File: src/rtl/fc_requant_if.sv
// Frame-in / beat-out bundle for the FC requantizing serializer.
// slave is the serializer's view, master is the producer/consumer side.
interface fc_requant_if #(
    parameter int WIDTH   = 8,
    parameter int IN      = 128,
    parameter int NEURONS = 64
);
    localparam int IW   = 2 * WIDTH + $clog2(IN);
    localparam int IDXW = (NEURONS > 1) ? $clog2(NEURONS) : 1;

    logic [NEURONS*IW-1:0] z_in;
    logic                  in_valid;
    logic                  in_ready;
    logic [WIDTH-1:0]      out_data;
    logic [IDXW-1:0]       out_idx;
    logic                  out_valid;
    logic                  out_ready;
    logic                  out_last;

    modport slave (
        input  z_in, in_valid, out_ready,
        output in_ready, out_data, out_idx, out_valid, out_last
    );

    modport master (
        output z_in, in_valid, out_ready,
        input  in_ready, out_data, out_idx, out_valid, out_last
    );
endinterface

File: src/rtl/fc_requant_serializer.sv
// Captures a frame of NEURONS wide neuron outputs, streams them as rounded/saturated WIDTH-bit beats.
// Latency: first beat valid 1 cycle after capture; a frame takes at least NEURONS+1 cycles.
// Backpressure: beats hold while out_ready=0; in_ready only in IDLE. FC_ARGMAX_EN adds argmax outputs.
module fc_requant_serializer #(
    parameter int WIDTH   = 8,
    parameter int IN      = 128,
    parameter int NEURONS = 64,
    parameter int SHIFT   = 7
) (
    input  logic clk,
    input  logic rst,
    fc_requant_if.slave bus
`ifdef FC_ARGMAX_EN
    ,
    output logic argmax_valid,
    output logic [((NEURONS > 1) ? $clog2(NEURONS) : 1)-1:0] argmax_idx
`endif
);
    localparam int IW   = 2 * WIDTH + $clog2(IN);
    localparam int IDXW = (NEURONS > 1) ? $clog2(NEURONS) : 1;
    localparam logic [IDXW-1:0] LAST = IDXW'(NEURONS - 1);
    localparam logic [IW:0] MAXV = (IW+1)'((1 << (WIDTH - 1)) - 1);

    typedef enum logic {IDLE, STREAM} state_t;

    state_t          state;
    logic [IDXW-1:0] idx;
    logic [IW-1:0]   frame_buf [NEURONS];
    logic [IW-1:0]   cur;
    logic [IW:0]     r;
    logic [WIDTH-1:0] sat;
    logic            stream_vld;
    logic            take;

    always_ff @(posedge clk) begin
        if (rst) begin
            state <= IDLE;
            idx   <= '0;
        end else begin
            case (state)
                IDLE: if (bus.in_valid) begin
                    state <= STREAM;
                    idx   <= '0;
                end
                STREAM: if (bus.out_ready) begin
                    if (idx == LAST) state <= IDLE;
                    else             idx   <= idx + IDXW'(1);
                end
                default: state <= IDLE;
            endcase
        end
    end

    // Buffer is only ever read after a capture, so it carries no reset.
    always_ff @(posedge clk) begin
        if (state == IDLE && bus.in_valid) begin
            for (int k = 0; k < NEURONS; k++) begin
                frame_buf[k] <= bus.z_in[k*IW +: IW];
            end
        end
    end

    assign cur = frame_buf[idx];

    // One extra bit keeps the rounding add from wrapping at full-scale input.
    if (SHIFT > 0) begin : g_round
        localparam logic [IW:0] RND = (IW+1)'(1) << (SHIFT - 1);
        assign r = ({1'b0, cur} + RND) >> SHIFT;
    end else begin : g_pass
        assign r = {1'b0, cur};
    end

    assign sat        = (r > MAXV) ? MAXV[WIDTH-1:0] : r[WIDTH-1:0];
    assign stream_vld = (state == STREAM) && !rst;
    assign take       = stream_vld && bus.out_ready;

    assign bus.in_ready  = (state == IDLE) && !rst;
    assign bus.out_valid = stream_vld;
    assign bus.out_last  = stream_vld && (idx == LAST);
    assign bus.out_idx   = stream_vld ? idx : '0;
    assign bus.out_data  = stream_vld ? sat : '0;

`ifdef FC_ARGMAX_EN
    logic [IW-1:0]   max_q;
    logic [IDXW-1:0] best_q;
    logic            better;

    // Strict compare: an equal later value never displaces the earlier index.
    assign better = (idx == '0) || (cur > max_q);

    always_ff @(posedge clk) begin
        if (rst) begin
            argmax_valid <= 1'b0;
            argmax_idx   <= '0;
            max_q        <= '0;
            best_q       <= '0;
        end else begin
            argmax_valid <= 1'b0;
            if (take) begin
                if (better) begin
                    max_q  <= cur;
                    best_q <= idx;
                end
                if (idx == LAST) begin
                    argmax_valid <= 1'b1;
                    argmax_idx   <= better ? idx : best_q;
                end
            end
        end
    end
`endif
endmodule

File: src/flat_wrapper.sv
// flat-port wrapper written by rule: the top's interface ports become plain ports
module fc_requant_serializer_flat 
#(
    parameter int WIDTH   = 8,
    parameter int IN      = 128,
    parameter int NEURONS = 64,
    parameter int SHIFT   = 7
)
  (clk, rst, bus_z_in, bus_in_valid, bus_out_ready, bus_in_ready, bus_out_data, bus_out_idx, bus_out_valid, bus_out_last);
  fc_requant_if #(.WIDTH(WIDTH), .IN(IN), .NEURONS(NEURONS)) bus_i ();
  input  logic clk;
  input  logic rst;
  input wire logic [$bits(bus_i.z_in)-1:0] bus_z_in;
  input wire logic [$bits(bus_i.in_valid)-1:0] bus_in_valid;
  input wire logic [$bits(bus_i.out_ready)-1:0] bus_out_ready;
  output wire logic [$bits(bus_i.in_ready)-1:0] bus_in_ready;
  output wire logic [$bits(bus_i.out_data)-1:0] bus_out_data;
  output wire logic [$bits(bus_i.out_idx)-1:0] bus_out_idx;
  output wire logic [$bits(bus_i.out_valid)-1:0] bus_out_valid;
  output wire logic [$bits(bus_i.out_last)-1:0] bus_out_last;
  assign bus_i.z_in = bus_z_in;
  assign bus_i.in_valid = bus_in_valid;
  assign bus_i.out_ready = bus_out_ready;
  assign bus_in_ready = bus_i.in_ready;
  assign bus_out_data = bus_i.out_data;
  assign bus_out_idx = bus_i.out_idx;
  assign bus_out_valid = bus_i.out_valid;
  assign bus_out_last = bus_i.out_last;
  fc_requant_serializer #(.WIDTH(WIDTH), .IN(IN), .NEURONS(NEURONS), .SHIFT(SHIFT)) u_core (.clk(clk), .rst(rst), .bus(bus_i));
endmodule
File: config.mk
export PLATFORM = asap7
export DESIGN_NAME = fc_requant_serializer_flat
export DESIGN_NICKNAME = d
export VERILOG_FILES = /design/src/rtl/fc_requant_if.sv /design/src/rtl/fc_requant_serializer.sv /design/src/flat_wrapper.sv
export SDC_FILE = /design/constraint.sdc
export NUM_CORES = 1
export LEC_CHECK = 0
export ABC_AREA = 1
export BUFFER_PORTS_ARGS = -buffer_cell BUFx2_ASAP7_75t_R
export CORE_AREA = 1 1 49 73.1
export CORNER = WC
export DETAILED_ROUTE_END_ITERATION = 7
export DIE_AREA = 0 0 50 74.1
export HOLD_SLACK_MARGIN = 6.0
export PLACE_DENSITY_LB_ADDON = 0.12
export SYNTH_ARGS = -nofsm -noshare
export SYNTH_HDL_FRONTEND = slang
export SYNTH_SLANG_ARGS = --single-unit
File: constraint.sdc
# times in ps, capacitances in fF
create_clock -name clk -period 850 [get_ports clk]
set_input_delay 127.5 -clock clk [delete_from_list [all_inputs] [get_ports clk]]
set_output_delay 127.5 -clock clk [all_outputs]
set_load 2 [all_outputs]
Word-level counts from Yosys, hierarchy flattened

Memories as Yosys holds them, arrays and structs flattened. A register that Yosys moved wholly into a read port is not among the register bits.
Index checks and enable logic that the tools add are counted.

Flip-flop bits (word level): 7
Bits in latches: 0
Bits in writable memories: 1472
Memory bits (read-only): 0
Bits of input ports: 1476
Output and inout port bits: 17
Word-level logic and storage cells: 32
Memories kept: 1

$add $sub $neg: 2
Multiply operators: 0
Divide/modulo/power cells: 0
Order comparisons: 1
Eq/ne operators: 4
Shift-type cells: 0
Multiplexer cells: 15
Bitwise logic cells: 1
Reduce and logical (&&, ||, !) cells: 6

Memory list:

| name             | depth | width | read ports | clocked after memory_dff | wr ports | RTL line                    | RTL |
|---|---|---|---|---|---|---|---|
| u_core.frame_buf | 64    | 23    | 1          | 1                        | 64       | fc_requant_serializer.sv:28 | `logic [IW-1:0] frame_buf [NEURONS];` |

Operators with widths:

| operator                                                        | count |
|---|---|
| two-way mux 6 bit                                               | 6 |
| adder 23 x 7 -> 24 bit (second input constant)                  | 1 |
| greater-than comparator 17 x 7 -> 1 bit (second input constant) | 1 |
| two-way mux 8 bit                                               | 2 |
| case mux 6 bit (2 select lines)                                 | 1 |
| adder 6 x 1 -> 6 bit (second input constant)                    | 1 |
| == test 6 bit (second input constant)                           | 1 |
| inequality test 2 bit (second input constant)                   | 3 |
| two-way mux 1 bit                                               | 5 |
| logical AND 1 bit                                               | 4 |
| AND reduction 3 bit                                             | 1 |
| case mux 1 bit (2 select lines)                                 | 1 |
| zero test 1 bit                                                 | 1 |
| NOT 1 bit                                                       | 1 |

Longest topological paths before layout

Gate-level depths: netlist of run 1.

Depth in word-level cells: 6
Mapped depth: 21

Worst setup path after synthesis of run 1

Ideal clock, no wire load.

Kind: reg2out
From: register (tool-made name)
To: output bus_out_data[0]
Data arrival time: 643.4 ps
Required time: 722.5 ps
Path slack: 79.1 ps
Cell stages (with the launch flop): 20
Path buffers: 2
Path through: DFFHQNx1 INVx3 BUFx3 BUFx2 OAI21x1 OAI21x1 NOR2x1 OAI21x1 AOI21x1 OAI21x1 NAND2x1 NAND2x1 NOR2x1 NAND2x1 OAI21x1 NAND2x1 NOR2x1 NAND2x1 NOR2x2 AOI21x1

RTL lines:

| element          | RTL line           | RTL |
|---|---|---|
| end: declaration | flat_wrapper.sv:17 | `output wire logic [$bits(bus_i.out_data)-1:0] bus_out_data;` |

==> results of run 1 <==
## layer usage
| layer | wire length, um | vias to the layer above | share of wire, % | GRT usage, % |
|---|---|---|---|---|
| M1 | - | 27600 | - | - |
| M2 | 15500 | 40200 | 43 | 27.3 |
| M3 | 16800 | 3254 | 46 | 22.3 |
| M4 | 2750 | 575 | 7.6 | 3.19 |
| M5 | 1230 | 2 | 3.4 | 2.53 |
| M6 | 0 | 0 | 0 | 0 |
| M7 | 0 | - | 0 | 0 |
## tightest hold or removal path, stage by stage
cell and delay (ps):
BUFx2_ASAP7_75t_R 24, AND3x1_ASAP7_75t_R 24, AO21x1_ASAP7_75t_R 26
## flip-flops by register name (all words and copies together) (netlist names), named ones only
register          cells
u_core.idx            6
u_core.state          1
u_core.frame_buf   1088
## cells by family after synthesis
kind of cell | share of synthesized area [%]
AND/OR/NAND/NOR | 23.0
other | 0.00509
buffers and inverters | 10.0
XOR/XNOR | 0.131
AO/OA/AOI/OAI | 29.5
flip-flops | 37.4
## cell type report
type	count	area (um^2)
Sequential cell	1101	321
Multi-Input combinational cell	4669	452
Tie cell	1	0.0437
Clock buffer	97	35.8
Timing Repair inverter	1	0.350
Fill cell	16800	2360
Tap cell	666	19.4
Clock inverter	29	6.24
Inverter	790	35.4
Timing Repair Buffer	2659	213
## what timing repair did
action                                  in CTS  in global routing
gates cloned                                 3                  0
endpoints found under the hold margin      801                  0
resized for setup                           82                 15
endpoints found under the setup margin       7                  7
pin swaps                                   50                 30
setup buffers                               15                 16
hold buffers                              1006                  0
## where the power goes
group	internal, uW	total [uW]	leakage [uW]	switching [uW]
Combinational	485	1020	9.18	530
Sequential	1510	1640	3.34	125
Clock	768	1270	0.866	505
## metrics by stage
stage | total power (uW) | setup TNS, ps | util [%] | area, um^2 | hold slack [ps]
3_3_place_gp | 2620 | -1071 | 27.9 | 960 | 96.9
3_5_place_dp | 2620 | -1282 | 27.9 | 960 | 96.4
5_1_grt | 4060 | -2306 | 31.5 | 1080 | 11.4
6_report | 3940 | -1947 | 31.5 | 1080 | 31.9
4_1_cts | 3960 | -2115 | 31.4 | 1080 | 6.00
2_1_floorplan | 2380 | 0 | - | 859 | 94.8
## final timing paths
| path | startpoint | endpoint | slack [ps] | cells after the start |
|---|---|---|---|---|
| max | flip-flop | bus_out_data[3] | -283 | 25 |
| max reg2reg | u_core.state | u_core.frame_buf[51][12] | 201 | 5 |
| min | bus_z_in[153] | u_core.frame_buf[6][15] | 32 | 3 |
| min reg2reg | u_core.frame_buf[50][22] | u_core.frame_buf[50][22] | 97 | 2 |
## cells in the final DEF (no fill, tap or decap), types with 8 or more instances in the layout
cell type,instances
BUFx5_ASAP7_75t_R,39
AOI211x1_ASAP7_75t_R,84
OA21x2_ASAP7_75t_R,108
NOR2x1_ASAP7_75t_R,1114
AND3x1_ASAP7_75t_R,576
BUFx10_ASAP7_75t_R,10
BUFx6f_ASAP7_75t_R,142
AOI21x1_ASAP7_75t_R,441
AO21x1_ASAP7_75t_R,1233
BUFx24_ASAP7_75t_R,75
OAI21x1_ASAP7_75t_R,566
BUFx12f_ASAP7_75t_R,26
BUFx2_ASAP7_75t_R,2352
DFFHQNx1_ASAP7_75t_R,1094
INVx3_ASAP7_75t_R,8
AND2x2_ASAP7_75t_R,32
BUFx3_ASAP7_75t_R,91
BUFx4f_ASAP7_75t_R,18
NAND2x1_ASAP7_75t_R,419
INVx1_ASAP7_75t_R,783
NAND3x1_ASAP7_75t_R,45
NAND2x2_ASAP7_75t_R,14
==> flow_summary.json, run 1 <==
{
  "effective_utilization_at_floorplan_pct": 24.9,
  "synth_seq_area_share_pct": 37.4,
  "cp-start-kind": "flip-flop",
  "asyncSetResetFlopFracSynth_pct": 0,
  "ffs_latches_synth": 1101,
  "peak_vdd_ir_uv": 2290,
  "library_cell_occupying_the_most_area_in_the_post_synthesis_netlist": "DFFHQNx1_ASAP7_75t_R",
  "timing.final.hold_violations": 0,
  "yosys.cell_count.top_type": "AO21x1_ASAP7_75t_R",
  "postSynth.topFlopCell": "DFFHQNx1_ASAP7_75t_R",
  "worstSkewPairLatency_ps": 144,
  "grt.total_usage_pct": 11.3,
  "cp.arrival_ps": 1005,
  "areal_power_density_over_the_cells_nw_per_um2": 3630,
  "cts_tree": "built",
  "antenna_violating_nets_post_route": 0,
  "finalNetCount": 10800,
  "post-place-cells": 8847,
  "critical_path.top_delay_family": "buffers and inverters",
  "grt_pass1_wl_mm": 48.7,
  "synth_cell_type_count": 33,
  "worst_hold_path_type": "in -> reg",
  "path_clk_slew_ps": 23,
  "coreArea_um2": 3440,
  "setup-violations-final": 7,
  "fp.dieArea_um2": 3710,
  "synth_nets": 8617,
  "finalWirelength_mm": 36.3,
  "drc": 0,
  "instances_no_fill": 10000,
  "cp_num_buf_inv": 10,
  "numClockSinks": 1101,
  "crit_fanout": 7,
  "relSlewSlack_pct": 2.01,
  "crit_top_cell": "BUFx12f_ASAP7_75t_R",
  "syn_area_per_cell_um2": 0.120,
  "detail_route.first_pass.iterations": 6,
  "critical_path.slowest_cell": "DFFHQNx3_ASAP7_75t_R",
  "worst_slew_pin_slew_ps": 314,
  "layout_worst_path_cycle_share_pct": 133,
  "standard_cell_rows": 266,
  "detailedPlace.worstSlack_ps": -195,
  "layout_min_cycle_time_ps": 1133,
  "worst_setup_path_end_kind": "output port",
  "tritoncts.num_buffers": 69,
  "port_buf_inserts": 1107,
  "avgViaCountPerCell": 7.15,
  "maxCapViolCount": 0,
  "drt-wirelength-per-cell_um": 3.63,
  "max_freq_ghz": 0.883,
  "die_h_um": 74.1,
  "status": "finished with violations",
  "hpwl_mm": 29.1,
  "die_width_um": 50,
  "vias": 71600,
  "first_global_vias": 64300,
  "max-clock-path-buffers": 3,
  "cts.htree.levels": 3,
  "area_growth_syn_to_layout_pct": 26.3,
  "dr.first_iter.drc_count": 1318,
  "yosys-top-cells-count": "1,233 x AO21x1_ASAP7_75t_R, 1,119 x NOR2x1_ASAP7_75t_R, 1,101 x DFFHQNx1_ASAP7_75t_R",
  "failed_checks": "negative setup slack",
  "max_stage_delay_ps": 132,
  "timing_worst_setup_path_type": "reg -> out",
  "timing.critical_path.required_ps": 723,
  "grt_start_max_net_pins": 92,
  "clock_root_buffer_master": "BUFx16f_ASAP7_75t_R",
  "synth.top_cells.by_area": "DFFHQNx1_ASAP7_75t_R 37%, AO21x1_ASAP7_75t_R 13%, NOR2x1_ASAP7_75t_R 11%",
  "gp_routability_congestion": 0.598,
  "postSynthCellCount": 7141,
  "layout_setup_ws_ps": -283,
  "final_layout_size_suffix_gt1_share_pct": 31.8,
  "rsz0062_at_grt": "true",
  "report.final.slew_viol_count": 0,
  "synthesis.yosys.warnings": 1,
  "skew_ps": 12.9,
  "netlist_area_pre_place_um2": 859,
  "grt.overflow.total": 0,
  "yosys.area.top_type_share_pct": 37.4,
  "antenna-diode-count": 0,
  "total_leakage_power_uw": 13.4,
  "number_of_top_level_design_ports": 1493
}
No activity file was read; power rests on OpenSTA's default activity.
==> inputs of run 2 (changes only) <==
--- a/config.mk
+++ b/config.mk
@@ -13,6 +13,7 @@
 export DIE_AREA = 0 0 50 74.1
 export HOLD_SLACK_MARGIN = 6.0
 export PLACE_DENSITY_LB_ADDON = 0.12
+export REMOVE_ABC_BUFFERS = 1
 export SYNTH_ARGS = -nofsm -noshare
 export SYNTH_HDL_FRONTEND = slang
 export SYNTH_SLANG_ARGS = --single-unit
==> flow_summary.json, run 2 (same netlist as run 1, synthesis figures left out) <==
{
  "dr.first_iter.drc_count": 1233,
  "crit_top_cell": "NAND2x1_ASAP7_75t_R",
  "skew_ps": 12.7,
  "port_buf_inserts": 1107,
  "cp_num_buf_inv": 8,
  "grt_start_max_net_pins": 93,
  "mostFrequentLayoutCell": "BUFx2_ASAP7_75t_R",
  "drt-wirelength-per-cell_um": 3.03,
  "layout_min_cycle_time_ps": 1103,
  "timing.critical_path.required_ps": 723,
  "cp.arrival_ps": 975,
  "grt.m4_usage_pct": 2.20,
  "critical_path.slowest_cell": "DFFHQNx3_ASAP7_75t_R",
  "post-place-cells": 8855,
  "numClockSinks": 1101,
  "fp.dieArea_um2": 3710,
  "relative_contribution_of_the_clock_network_to_total_power_pct": 31.8,
  "timing.final.hold_violations": 0,
  "maxCapViolCount": 0,
  "fillCellCount": 16800,
  "instances_no_fill": 10500,
  "path_clk_slew_ps": 22,
  "timing_worst_setup_path_type": "reg -> out",
  "worstHoldEndpoint": "u_core.frame_buf[60][19]",
  "max-clock-path-buffers": 3,
  "worstSkewPairLatency_ps": 142,
  "vias": 72200,
  "register_with_the_most_flip_flops": "u_core.frame_buf",
  "grt_pass1_wl_mm": 44.4,
  "layout.area.seq_um2": 321,
  "p_int_uw": 2770,
  "die_h_um": 74.1,
  "p_comb_share_pct": 26.2,
  "m3_usage_pct": 19.7,
  "regToRegStartpoint": "u_core.state",
  "hold_path_depth": 3,
  "grt.total_usage_pct": 9.92,
  "global_route_m2_utilization_pct": 24.8,
  "first_global_vias": 66900,
  "hp-start": "bus_z_in[1399]",
  "largest_reg_flops": 1088,
  "grt.overflow.total": 0,
  "mostFrequentLayoutCells": "2,791 x BUFx2_ASAP7_75t_R, 1,233 x AO21x1_ASAP7_75t_R, 1,115 x NOR2x1_ASAP7_75t_R, 1,094 x DFFHQNx1_ASAP7_75t_R, 783 x INVx1_ASAP7_75t_R",
  "tritoncts.num_buffers": 68,
  "crit_fanout": 8,
  "power_frac_seq_pct": 42.0,
  "final_layout_size_suffix_gt1_share_pct": 35.0,
  "biggestRegsByFlops": "u_core.frame_buf (1088), u_core.idx (6), u_core.state (1)",
  "multi_input_area_um2": 452,
  "drc": 0,
  "layout_worst_path_cycle_share_pct": 130,
  "detail_route.first_pass.iterations": 5,
  "antenna_violating_nets_post_route": 0,
  "max_freq_ghz": 0.907,
  "cp-start-kind": "flip-flop",
  "layout_setup_ws_ps": -253,
  "globalRoute.busiestLayer": "M2",
  "effective_utilization_at_floorplan_pct": 24.9,
  "area_growth_syn_to_layout_pct": 29.7,
  "max_stage_delay_ps": 123,
  "critical_path.top_delay_family": "simple AND/OR/NAND/NOR gates",
  "peak_vdd_ir_uv": 2100,
  "relSlewSlack_pct": 5.02,
  "worst_slew_pin_slew_ps": 304,
  "standard_cell_rows": 266,
  "total_leakage_power_uw": 13.8,
  "gp_routability_congestion": 0.575,
  "worst_hold_path_type": "in -> reg",
  "r2r_end": "u_core.frame_buf[57][19]",
  "finalNetCount": 11200,
  "cts.htree.levels": 3,
  "failed_checks": "negative setup slack",
  "hpwl_mm": 24.3,
  "design_power_total_uw": 3900,
  "status": "finished with violations",
  "power.switching_fraction_pct": 28.5,
  "clock_root_buffer_master": "BUFx16f_ASAP7_75t_R",
  "finalWirelength_mm": 31.7,
  "number_of_top_level_design_ports": 1493,
  "die_width_um": 50,
  "reg2reg_slack_ps": 183,
  "coreArea_um2": 3440,
  "ff2ff_path_depth": 5,
  "setup-violations-final": 7,
  "avgViaCountPerCell": 6.90,
  "antenna-diode-count": 0,
  "power.switching_uw": 1110,
  "worst_setup_path_end_kind": "output port",
  "cts_tree": "built",
  "areal_power_density_over_the_cells_nw_per_um2": 3500,
  "timing.critical_path.cells": "BUFx6f > INVx13 > BUFx12f > BUFx12f > BUFx6f > NAND2x1 > NAND2x1 > NAND2x1 > AOI21x1 > OAI21x1 > AOI21x1 > NOR2x1 > NOR2x2 > NAND2x2 > NOR2x1 > NAND2x1 > BUFx3 > OAI21x1 > NOR2x1 > NAND2x1 > NOR2x2 > BUFx6f > AOI21x1 > BUFx3",
  "report.final.slew_viol_count": 0,
  "rsz0062_at_grt": "true"
}
==> run 2: cell types whose count changed in the layout (fill, tap and decap cells not counted), sizes merged <==
cell	before	now
BUF	2756	3221
INV	805	801
CKINVDC	15	6
==> run 2: how the worst max path moves through the flow <==
stage | start | endpoint | slack (ps) | depth (start not counted)
after floorplan | flip-flop | bus_out_data[0] | -11214 | 18
after global placement | flip-flop | bus_out_data[5] | -143 | 21
after detailed placement | flip-flop | bus_out_data[3] | -143 | 22
after CTS | flip-flop | bus_out_data[3] | -302 | 23
after global routing | flip-flop | bus_out_data[5] | -315 | 22
final | flip-flop | bus_out_data[3] | -253 | 24
==> run 2: stage by stage <==
| stage | worst slack (ps) | hold slack (ps) | area (um^2) | TNS, ps | utilization (%) |
|---|---|---|---|---|---|
| 5_1_grt | -315 | 26.6 | 1110 | -2188 | 32.3 |
| 3_5_place_dp | -143 | 96.7 | 961 | -988 | 27.9 |
| 2_1_floorplan | -11214 | 94.8 | 807 | -7604400 | - |
| 3_3_place_gp | -143 | 97.0 | 961 | -986 | 27.9 |
| 4_1_cts | -302 | 6.01 | 1110 | -2105 | 32.3 |
| 6_report | -253 | 46.3 | 1110 | -1761 | 32.3 |
==> run 2: power by group through the flow <==
stage	Clock [uW]	Sequential, uW	Combinational (uW)
after CTS	1260	1640	1030
after global placement	0	1670	919
after global routing	1300	1650	1080
after detailed placement	0	1670	922
after floorplan	0	1690	1180
final	1240	1640	1020
==> run 2: what timing repair did <==
action / in CTS / in global routing
resized for setup: 86 / 8
setup endpoints to repair: 7 / 7
hold buffers: 1461 / 0
gates cloned: 3 / 1
pin swaps: 37 / 5
setup buffers: 20 / 3
endpoints found under the hold margin: 997 / 0
==> run 2: tightest hold or removal path: stages <==
cell                delay (ps)
BUFx2_ASAP7_75t_R           26
AND3x1_ASAP7_75t_R          24
AO21x1_ASAP7_75t_R          26
==> run 2: metal layers <==
metal | vias up | wire (um)
M7 | - | 0
M6 | 0 | 0
M5 | 2 | 755
M4 | 535 | 2110
M3 | 3138 | 14800
M2 | 40100 | 14000
M1 | 28500 | -
==> run 2: final cells by class <==
class	instances	share of cell area [%]
Tie cell	1	0.00393
Clock inverter	17	0.263
Tap cell	666	1.74
Timing Repair Buffer	3116	22.1
Multi-Input combinational cell	4669	40.6
Inverter	790	3.18
Clock buffer	105	3.27
Sequential cell	1101	28.8
